### config.mk
export PLATFORM = asap7
export DESIGN_NAME = bcd_gate_counter
export DESIGN_NICKNAME = d
export VERILOG_FILES = /design/src/rtl/bcd_gate_counter.sv
export SDC_FILE = /design/constraint.sdc
export NUM_CORES = 1
export LEC_CHECK = 0
export BUFFER_PORTS_ARGS = -buffer_cell BUFx4_ASAP7_75t_R
export CORE_ASPECT_RATIO = 1.25
export CORE_MARGIN = 1.5
export CORE_UTILIZATION = 60
export CORNER = WC
export CTS_BUF_LIST = BUFx4_ASAP7_75t_R BUFx8_ASAP7_75t_R
export DETAILED_ROUTE_END_ITERATION = 10
export HOLD_SLACK_MARGIN = 10.0
export PLACE_DENSITY = 0.83
export SETUP_SLACK_MARGIN = 5.0
export SYNTH_ARGS = -nofsm -noshare
export SYNTH_HDL_FRONTEND = slang
export SYNTH_SLANG_ARGS = --single-unit
export TNS_END_PERCENT = 1
### constraint.sdc
# times in ps, capacitances in fF
create_clock -name fpga_clk -period 640 [get_ports fpga_clk]
set_input_delay 32 -clock fpga_clk [delete_from_list [all_inputs] [get_ports fpga_clk]]
set_output_delay 32 -clock fpga_clk [all_outputs]
set_load 2 [all_outputs]
### src/rtl/bcd_gate_counter.sv
// Eight-digit BCD gate counter with holding register and leading-zero-blanked digit mux.
// DIGITS narrows the counted width (upper digits stay 0); the frequency meter uses 8.
module bcd_gate_counter #(
    parameter bit         LZB        = 1'b1,
    parameter logic [3:0] BLANK_CODE = 4'hF,
    parameter int         DIGITS     = 8
) (
    input  logic       fpga_clk,
    input  logic       nreset,
    input  logic       clk_enable,
    input  logic       latchit,
    input  logic       reset_ctr,
    input  logic [2:0] digit_select,
    output logic [3:0] digit_muxed,
    output logic       carry_out
);

    logic [3:0] live_q [8];
    logic [3:0] live_d [8];
    logic [3:0] hold_q [8];
    logic       live_ovf_q;
    logic       live_ovf_d;
    logic       hold_ovf_q;
    logic [8:0] lower_nine;
    logic [7:0] upper_zero;
    logic       inc;
    logic       sat;
    logic       blank;

    // lower_nine[i]: every digit below i is 9, so digit i takes the carry this cycle
    always_comb begin
        logic run;
        run = 1'b1;
        for (int i = 0; i < 8; i++) begin
            lower_nine[i] = run;
            run           = run & (live_q[i] == 4'd9);
        end
        lower_nine[8] = run;

        inc = clk_enable && !reset_ctr && !live_ovf_q;
        sat = lower_nine[DIGITS];

        for (int i = 0; i < 8; i++) begin
            live_d[i] = live_q[i];
            if (i >= DIGITS || reset_ctr) begin
                live_d[i] = 4'd0;
            end else if (inc && !sat && lower_nine[i]) begin
                live_d[i] = (live_q[i] >= 4'd9) ? 4'd0 : live_q[i] + 4'd1;
            end
        end

        live_ovf_d = live_ovf_q;
        if (reset_ctr) begin
            live_ovf_d = 1'b0;
        end else if (inc && sat) begin
            live_ovf_d = 1'b1;
        end
    end

    always_ff @(posedge fpga_clk or negedge nreset) begin
        if (!nreset) begin
            for (int i = 0; i < 8; i++) begin
                live_q[i] <= 4'd0;
                hold_q[i] <= 4'd0;
            end
            live_ovf_q <= 1'b0;
            hold_ovf_q <= 1'b0;
        end else begin
            // Holding register samples the pre-update live value
            if (latchit) begin
                for (int i = 0; i < 8; i++) begin
                    hold_q[i] <= live_q[i];
                end
                hold_ovf_q <= live_ovf_q;
            end
            for (int i = 0; i < 8; i++) begin
                live_q[i] <= live_d[i];
            end
            live_ovf_q <= live_ovf_d;
        end
    end

    // upper_zero[d]: held digits d..7 are all zero
    always_comb begin
        logic run;
        run = 1'b1;
        for (int d = 7; d >= 0; d--) begin
            run           = run & (hold_q[d] == 4'd0);
            upper_zero[d] = run;
        end
        blank       = LZB && (digit_select != 3'd0) && upper_zero[digit_select];
        digit_muxed = blank ? BLANK_CODE : hold_q[digit_select];
    end

    assign carry_out = hold_ovf_q;

endmodule
### After elaboration in Yosys (flattened, before gate mapping)

Index checks and enable logic that the tools add are counted.

* output and inout bits: 5
* memory bits (read-only): 0
* flip-flop bits (word level): 66
* logic and storage cells: 124
* bits in latches: 0
* RAM bits: 0
* memories kept: 0

* reductions and logical operators: 33
* shift-type cells: 0
* bitwise operators: 15
* muxes and demuxes: 32
* divide/modulo/power cells: 0
* magnitude comparators: 10
* eq/ne operators: 8
* multipliers: 0
* add/sub/neg operators: 8

Operators with widths (count)
* $mux 4: 27
* $ge 4x4->1 const B: 9
* $add 4x1->4 const B: 8
* $eq 4x4->1 const B: 8
* $logic_not 4->1: 8
* $reduce_bool 2->1: 9
* $and 1x1->1: 14
* $bmux 4 s3: 1
* $logic_and 1x1->1: 12
* $lt 3x4->1 const B: 1
* $not 3->4: 1
* $bmux 1 s3: 1
* $logic_not 1->1: 3
* $mux 1: 3
* $reduce_bool 3->1: 1

### Depth between registers and ports, before layout

Gate-level depths: netlist of the first run.

* word-level depth: 13
* gate-level depth with buffers: 9

### Least setup slack after synthesis of the first run

No wires, ideal clock.

* path type: reg-to-reg
* start: register live_q[3] (netlist name)
* end: register live_q[19] (netlist name)
* clock period less this slack: 506.2 ps
* setup time: 35.7 ps
* data arrival time: 470.5 ps
* slack: 133.8 ps
* stages on the path, launching flop included: 10
* required time: 604.3 ps
* path through: DFFASRHQNx1 > BUFx6f > OR2x2 > OR5x1 > OR5x1 > BUFx6f > AND4x1 > BUFx6f > NOR2x1 > AO221x1

* longest elaborated chain between the ends: 6

Ends and longest elaborated chain
* start: declaration: line 18 `logic [3:0] live_q [8];`
* start signal: indexed assignment: line 77 `live_q[i] <= live_d[i];`
* $eq 4x4->1: line 36 `run = run & (live_q[i] == 4'd9);`
* $and 1x1->1: line 36
* $logic_not 1->1: line 47 `end else if (inc && !sat && lower_nine[i]) begin`
* $logic_and 1x1->1 (2 in series): line 47
* $reduce_bool 2->1 (no line)

Every way passes these cells.
A chain may end at the register's enable or synchronous reset.

### Final worst setup path of the first run

* start: register hold_q[22] (netlist name)
* end: output port digit_muxed[3]

* longest elaborated chain between the ends: 8

Ends and longest elaborated chain
* start: declaration: line 20 `logic [3:0] hold_q [8];`
* start signal: indexed assignment: line 72 `hold_q[i] <= live_q[i];`
* $logic_not 4->1 (*): line 88 `run = run & (hold_q[d] == 4'd0);`
* $and 1x1->1 (*): line 88
* $and 1x1->1 (2 in series): line 88
* $bmux 1 s3 (*): line 91 `blank = LZB && (digit_select != 3'd0) && upper_zero[digit_select];`
* $mux 1 (implied by the code) (*): line 91
* $logic_and 1x1->1 (*): line 91
* $mux 4 (*): line 92 `digit_muxed = blank ? BLANK_CODE : hold_q[digit_select];`
* end: declaration: line 14 `output logic [3:0] digit_muxed,`

Mark *: on every way between the ends. The rest lies on a longest branch, timed or not. The select of a mux whose other input is x is not followed.

==> impl_metrics.tcl, run 1 <==
set metrics [dict create \
    async_reset_ff_frac 1.00 \
    drt.antenna.violating_nets 0 \
    fp.dieW_microns 12.1 \
    netlist_top_cells_count "INVx1, DFFASRHQNx1, NAND2x1" \
    min_to "live_ovf_q" \
    cts_buffers 9 \
    routed_wl_microns 1070 \
    cp_max_fo 4 \
    drive_gt1_frac 0.242 \
    post-synth-top-count-cell "INVx1" \
    syn_inst 484 \
    clock_power_share 0.271 \
    cts-root-buf "BUFx4" \
    ctsResizeCount 0 \
    hold_path_depth 3 \
    fin_area_sq_um 67.1 \
    detail_route.iter0.violations 139 \
    post_dp_cell_area_sq_um 65.3 \
    tightest_slew_ps 244 \
    utilization 0.672 \
    htree_levels 3 \
    rows 41 \
    cts_setup_buffers 0 \
    yosys_warnings 1 \
    grt_pass1_vias 3965 \
    num_io_pins 13 \
    yosysSeqAreaShare 0.406 \
    grtUsageTotal 0.0759 \
    outcome "finished clean" \
    rrSetupSlack_ps 84 \
    fin_crit_sh 0.878 \
    drc 0 \
    dp_hpwl_microns 778 \
    drt_pre_antenna_iters 4 \
    gp_congestion 0.527 \
    fp.dieH_microns 14.3 \
    routedWlPerCell_microns 1.69 \
    yosysUniqueCellTypes 26 \
    clkTransAtPathRegs_ps 33 \
    syn_area_per_cell_sq_um 0.127 \
    slew_headroom 0.237 \
    whs_ps 14.5 \
    port_buffers 12 \
    netlist_area_sq_um 61.6 \
    synth_area_leader_cell "DFFASRHQNx1" \
    cts_tree "done" \
    insertion_delay_ps 92 \
    clockBufferDepth 2 \
    ctsHoldBuffers 3 \
    start_kind "register" \
    pwr-share-seq 0.443 \
    reg2reg_to "live_q[18]" \
    criticalPathCategory "reg -> out" \
    syn2layout_area_growth_pct 8.92 \
    diodes 0 \
    drv_slew 0 \
    power_density_nw_per_um2 3410 \
    cp.required_ps 608 \
    fin_skew_ps 6.18 \
    dieArea_sq_um 173 \
    hp-class "in -> reg" \
    hold_start "reset_ctr" \
    vdd_drop_max_mv 1.27 \
    grt_pass1_wl_microns 1790 \
    arrival_ps 530 \
    ys_ff_latch 66 \
    yosysTopAreaCellShare 0.406 \
    max_freq_mhz 1780 \
    synthFlopType "DFFASRHQNx1" \
    maxCapViolations 0 \
    combPwrFrac 0.287 \
    r2r_cells 6 \
    critPathCaptureType "output pin" \
    finalSetupViolations 0 \
    cts.sinks 66 \
    post-route-min-period_ps 562 \
    switching_share 0.360 \
    grt_max_degree 67 \
    via_per_inst 6.86 \
    hold_violations 0 \
    p_leak_nw 604 \
    finalSetupTns_ps 0 \
    fill_cells 562 \
    nets 553 \
    via_count 4334 \
    core_area_sq_um 99.8 \
    synthTopCellsByArea "DFFASRHQNx1, NAND2x1, OA21x2, INVx1, AND4x1" \
    p_int_uw 146 \
    reg2reg_from "live_q[1]" \
    initial_core_util 0.617 \
    switchingPower_uw 82.5 \
    rsz0062_at_grt "false" \
    grt_overflow 0 \
]
## final cells by class
cell class | instances | area, sq um | area share
clock buffers | 11 | 1.20 | 0.0178
clock inverters | 5 | 0.350 | 0.00521
inverters | 67 | 2.93 | 0.0437
multi-input cells | 306 | 29.9 | 0.445
flip-flops and latches | 66 | 25.0 | 0.373
well taps | 82 | 2.39 | 0.0356
tie cells | 66 | 2.89 | 0.0430
repair buffers | 29 | 2.46 | 0.0367
## layer usage
| layer | GRT usage | wire (microns) | vias to the layer above |
|---|---|---|---|
| M1 | - | - | 1699 |
| M2 | 0.176 | 381 | 2372 |
| M3 | 0.158 | 572 | 244 |
| M4 | 0.0150 | 97 | 17 |
| M5 | 0.0200 | 15 | 2 |
| M6 | 0 | 0 | 0 |
| M7 | 0 | 0 | - |
## power groups by stage
stage          registers [mW]  logic, mW  clock network [mW]
3_5_place_dp            0.103     0.0648                   0
3_3_place_gp            0.103     0.0637                   0
4_1_cts                 0.101     0.0653              0.0623
5_1_grt                 0.102     0.0695              0.0652
6_report                0.101     0.0657              0.0620
2_1_floorplan          0.0931     0.0670                   0
## sequential cells by signal (all words and copies together) (netlist names)
register,cells
hold_q,32
live_q,32
carry_out,1
live_ovf_q,1
## worst max-delay path by stage
stage	startpoint	to	slack, ps	cells past startpoint
finish	hold_q[22]	digit_muxed[3]	78	7
global route	hold_q[22]	digit_muxed[3]	62	7
CTS	hold_q[22]	digit_muxed[3]	76	7
detailed placement	live_q[1]	live_q[18]	95	6
global placement	live_q[1]	live_q[17]	104	6
floorplan	live_q[3]	live_q[19]	134	9
## worst max-delay path, stage by stage, from the launching register on
cell and delay, ps:
DFFASRHQNx1 109, AND4x1 59, AND5x1 63, AO21x1 30
AND5x1 63, OA211x2 49, OR4x1 28, BUFx4 36
## placed cells by master (no fill, tap or decap)
cell type    Yosys  final
BUFx8            0      1
INVx1           67     67
AO21x1          32     32
TIEHIx1          1     66
INVx2            0      3
BUFx4            0     22
AND3x1          15     15
AND5x1          12     12
OR3x1           18     18
NOR3x1           2      2
OA21x2          46     46
OA211x2         22     22
AO221x1          3      3
AOI21x1          4      4
OR5x1            5      5
OA31x2           1      1
OAI21x1          3      3
DFFASRHQNx1     66     66
AND2x2          15     15
BUFx2           35     17
NOR2x1          26     26
INVx4            0      2
AOI211x1         1      1
AO33x2           1      1
OR2x2            3      3
AND4x1          28     28
OR4x1            6      6
NAND2x1         63     63
## per-stage QoR
step                cells  worst slack [ps]  total power [mW]
finish                632              77.8             0.229
global placement      612               104             0.166
global route          632              61.9             0.237
floorplan             549               134             0.160
CTS                   631              75.9             0.229
detailed placement    612              95.0             0.168
## cell families after synthesis
logic type      share of synthesized area
compound gates                      0.192
other cells                      0.000710
buf+inv                             0.108
flops                               0.406
simple gates                        0.292
No activity file was read; power rests on OpenSTA's default activity.
==> run 2: changes to the inputs <==
--- a/config.mk
+++ b/config.mk
@@ -8,12 +8,12 @@
 export BUFFER_PORTS_ARGS = -buffer_cell BUFx4_ASAP7_75t_R
 export CORE_ASPECT_RATIO = 1.25
 export CORE_MARGIN = 1.5
-export CORE_UTILIZATION = 60
+export CORE_UTILIZATION = 45
 export CORNER = WC
 export CTS_BUF_LIST = BUFx4_ASAP7_75t_R BUFx8_ASAP7_75t_R
 export DETAILED_ROUTE_END_ITERATION = 10
 export HOLD_SLACK_MARGIN = 10.0
-export PLACE_DENSITY = 0.83
+export PLACE_DENSITY = 0.67
 export SETUP_SLACK_MARGIN = 5.0
 export SYNTH_ARGS = -nofsm -noshare
 export SYNTH_HDL_FRONTEND = slang
==> impl_metrics.tcl, run 2 (synthesized netlist as in run 1, its figures left out) <==
set metrics [dict create \
    outcome "finished clean" \
    htree_levels 3 \
    power_density_nw_per_um2 3390 \
    rrSetupSlack_ps 90 \
    grt_pass1_vias 3990 \
    slew_headroom 0.245 \
    reg2reg_from "live_q[2]" \
    grtUsageTotal 0.0641 \
    cts-root-buf "BUFx4" \
    p_int_uw 146 \
    rsz0062_at_grt "false" \
    critPathCaptureType "output pin" \
    tightest_slew_ps 242 \
    arrival_ps 533 \
    clockBufferDepth 2 \
    switchingPower_uw 82.9 \
    fp.dieH_microns 16.1 \
    wl_m4_microns 76 \
    finalWorstSetupSlack_ps 75.2 \
    via_count 4366 \
    drc 0 \
    criticalPathCategory "reg -> out" \
    drv_slew 0 \
    pwr-share-seq 0.443 \
    m3_wirelength_microns 598 \
    fp.dieW_microns 13.5 \
    hold_violations 0 \
    routed_wl_microns 1130 \
    via_per_inst 6.74 \
    clock_power_share 0.273 \
    p_leak_nw 606 \
    combPwrFrac 0.284 \
    max_freq_mhz 1770 \
    post-route-min-period_ps 565 \
    routedWlPerCell_microns 1.74 \
    nets 555 \
    drive_gt1_frac 0.245 \
    drt_pre_antenna_iters 4 \
    diodes 0 \
    switching_share 0.361 \
    grt_overflow 0 \
    min_to "live_ovf_q" \
    cp.required_ps 608 \
    hp-class "in -> reg" \
    detail_route.iter0.violations 140 \
    clkTransAtPathRegs_ps 34 \
    grt_max_degree 67 \
    insertion_delay_ps 91 \
    finalSetupViolations 0 \
    top_regs "hold_q x32, live_q x32" \
    final_common_cell "INVx1" \
    cts_setup_buffers 0 \
    post_dp_cell_area_sq_um 65.8 \
    dieArea_sq_um 217 \
    whs_ps 19.2 \
    utilization 0.501 \
    maxCapViolations 0 \
    core_area_sq_um 135 \
    vdd_drop_max_mv 1.28 \
    initial_core_util 0.456 \
    final_cell_mix "INVx1, DFFASRHQNx1, TIEHIx1" \
    reg2reg_to "live_q[15]" \
    num_io_pins 13 \
    gp_congestion 0.538 \
    finalSetupTns_ps 0 \
    cts_buffers 9 \
    drt.antenna.violating_nets 0 \
    port_buffers 12 \
    cts.sinks 66 \
    hold_start "reset_ctr" \
    dp_hpwl_microns 811 \
    r2r_cells 6 \
    pre_cts_ws_ps 95.8 \
    cts_tree "done" \
    hold_path_depth 3 \
    fin_crit_sh 0.882 \
    rows 48 \
    fin_skew_ps 6.16 \
    fin_area_sq_um 67.7 \
    start_kind "register" \
    grt_pass1_wl_microns 1840 \
    syn2layout_area_growth_pct 9.82 \
    wl_m2_microns 429 \
    cp_max_fo 4 \
]
-- run 2: how the worst max path moves through the flow --
stage | from | to | slack (ps) | cells after the start
after floorplan | live_q[3] | live_q[19] | 134 | 9
after global placement | live_q[2] | live_q[17] | 106 | 6
after detailed placement | live_q[2] | live_q[19] | 96 | 6
after CTS | hold_q[22] | digit_muxed[2] | 71 | 7
after global routing | hold_q[22] | digit_muxed[2] | 55 | 7
final | hold_q[22] | digit_muxed[2] | 75 | 7
-- run 2: layer usage --
layer	up-vias	global-route usage	share of wire
M6	0	0	0
M4	23	0.0158	0.067
M2	2451	0.144	0.38
M7	-	0	0
M1	1703	-	-
M3	189	0.134	0.53
M5	0	0.0165	0.019
-- run 2: layout make-up --
| class | instances | area (sq um) |
|---|---|---|
| tap | 96 | 2.80 |
| timing repair buffer | 31 | 2.61 |
| sequential | 66 | 25.0 |
| tie | 66 | 2.89 |
| fill | 737 | 67.4 |
| clock buffer | 11 | 1.20 |
| clock inverter | 5 | 0.350 |
| inverter | 67 | 2.93 |
| multi-input combinational | 306 | 29.9 |
-- run 2: worst max-delay path, cell delays in order (launching register included) --
cell         delay (ps)
DFFASRHQNx1         109
AND4x1               61
AND5x1               64
AO21x1               31
AND5x1               64
OA211x2              49
AO21x1               27
BUFx4                36
-- run 2: per-stage QoR --
stage,power (mW),cells
6_report,0.230,648
5_1_grt,0.238,648
4_1_cts,0.230,648
3_5_place_dp,0.168,627
3_3_place_gp,0.167,627
2_1_floorplan,0.160,549
-- run 2: repair_timing --
action	CTS	global route
resized for setup	0	0
hold buffers	5	0
hold endpoints to repair	68	0
-- run 2: power by group through the flow --
stage	Sequential (mW)	Combinational, mW	Clock (mW)
final	0.102	0.0652	0.0627
after CTS	0.102	0.0649	0.0635
after global routing	0.103	0.0689	0.0664
after global placement	0.103	0.0636	0
after floorplan	0.0931	0.0670	0
after detailed placement	0.104	0.0643	0
==> run 3: changes to the inputs <==
--- a/config.mk
+++ b/config.mk
@@ -8,12 +8,12 @@
 export BUFFER_PORTS_ARGS = -buffer_cell BUFx4_ASAP7_75t_R
 export CORE_ASPECT_RATIO = 1.25
 export CORE_MARGIN = 1.5
-export CORE_UTILIZATION = 45
+export CORE_UTILIZATION = 50
 export CORNER = WC
 export CTS_BUF_LIST = BUFx4_ASAP7_75t_R BUFx8_ASAP7_75t_R
 export DETAILED_ROUTE_END_ITERATION = 10
 export HOLD_SLACK_MARGIN = 10.0
-export PLACE_DENSITY = 0.67
+export PLACE_DENSITY = 0.72
 export SETUP_SLACK_MARGIN = 5.0
 export SYNTH_ARGS = -nofsm -noshare
 export SYNTH_HDL_FRONTEND = slang
==> impl_metrics.tcl, run 3 (synthesized netlist as in run 1, its figures left out) <==
set metrics [dict create \
    outcome "finished clean" \
    p_int_uw 144 \
    finalSetupViolations 0 \
    max_freq_mhz 1770 \
    diodes 0 \
    grtUsageTotal 0.0697 \
    syn2layout_area_growth_pct 9.28 \
    drt_pre_antenna_iters 4 \
    post_dp_cell_area_sq_um 65.5 \
    totalPowerFinal_uw 230 \
    nets 553 \
    switching_share 0.373 \
    ctsHoldBuffers 3 \
    clockBufferDepth 2 \
    fill_cells 634 \
    cts-root-buf "BUFx4" \
    routedWlPerCell_microns 1.76 \
    cts_setup_buffers 0 \
    slew_headroom 0.245 \
    via_count 4404 \
    power_density_nw_per_um2 3420 \
    pwr-share-seq 0.439 \
    grt_pass1_vias 4040 \
    top_regs "hold_q x32, live_q x32" \
    fin_skew_ps 5.96 \
    start_kind "register" \
    critPathCaptureType "output pin" \
    rrSetupSlack_ps 86 \
    fp.dieH_microns 15.4 \
    switchingPower_uw 85.7 \
    fp.dieW_microns 12.9 \
    drv_slew 0 \
    final_common_cell "INVx1" \
    dieArea_sq_um 199 \
    drive_gt1_frac 0.242 \
    routed_wl_microns 1130 \
    cts_tree "done" \
    initial_core_util 0.513 \
    combPwrFrac 0.290 \
    core_area_sq_um 120 \
    clock_power_share 0.272 \
    grt_max_degree 67 \
    gp_congestion 0.536 \
    rows 45 \
    hold_violations 0 \
    detail_route.iter0.violations 75 \
    cts.sinks 66 \
    final_cell_mix "INVx1, DFFASRHQNx1, TIEHIx1" \
    cts_buffers 9 \
    tightest_slew_ps 242 \
    cp.required_ps 608 \
    via_per_inst 6.88 \
    grt_pass1_wl_microns 1850 \
    hp-class "in -> reg" \
    vdd_drop_max_mv 1.29 \
    fin_area_sq_um 67.3 \
    dp_hpwl_microns 813 \
    cp_max_fo 4 \
    grt_overflow 0 \
    insertion_delay_ps 91 \
    drc 0 \
    wl_m4_microns 80 \
    p_leak_nw 604 \
    port_buffers 12 \
    whs_ps 14.6 \
    post-route-min-period_ps 565 \
    arrival_ps 533 \
    clkTransAtPathRegs_ps 36 \
    rsz0062_at_grt "false" \
    finalSetupTns_ps 0 \
    htree_levels 3 \
    utilization 0.561 \
    num_io_pins 13 \
    maxCapViolations 0 \
    fin_crit_sh 0.883 \
    wl_m2_microns 422 \
    drt.antenna.violating_nets 0 \
    m3_wirelength_microns 603 \
    criticalPathCategory "reg -> out" \
    ctsResizeCount 0 \
]
run 3: routing by layer:
layer,GRT usage,vias up
M6,0,0
M5,0.0213,2
M3,0.148,242
M4,0.0120,20
M2,0.156,2441
M7,0,-
M1,-,1699
run 3: cell type report:
class,count,area (sq um),share of cell area
flip-flops and latches,66,25.0,0.372
inverters,67,2.93,0.0435
clock inverters,6,0.510,0.00758
repair buffers,29,2.46,0.0366
tie cells,66,2.89,0.0429
well taps,90,2.62,0.0390
clock buffers,10,1.02,0.0152
multi-input cells,306,29.9,0.444
run 3: critical path, cell delays in order (launching register included):
cell and delay (ps):
DFFASRHQNx1 110, AND4x1 61, AND5x1 64, AO21x1 31, AND5x1 62, OA211x2 48, AO21x1 27, BUFx4 36
run 3: path summary, 6_finish.rpt:
path                            start             end  depth (start not counted)
min                         reset_ctr       live_q[0]                          3
max reg2reg                 live_q[2]      live_q[23]                          6
min in group asynchronous      nreset      hold_q[22]                          3
max in group asynchronous      nreset       live_q[3]                          3
min reg2reg                hold_q[29]      hold_q[29]                          2
max                        hold_q[22]  digit_muxed[2]                          7
run 3: metrics by stage:
step	worst slack, ps	instances
3_3_place_gp	106	620
6_report	75.1	640
4_1_cts	70.4	639
3_5_place_dp	95.8	620
5_1_grt	56.2	640
2_1_floorplan	134	549
run 3: power groups by stage:
stage	Sequential, mW	Combinational [mW]	Clock (mW)
after floorplan	0.0931	0.0670	0
after global placement	0.102	0.0649	0
after detailed placement	0.103	0.0658	0
after CTS	0.101	0.0662	0.0636
after global routing	0.102	0.0703	0.0664
final	0.101	0.0666	0.0625
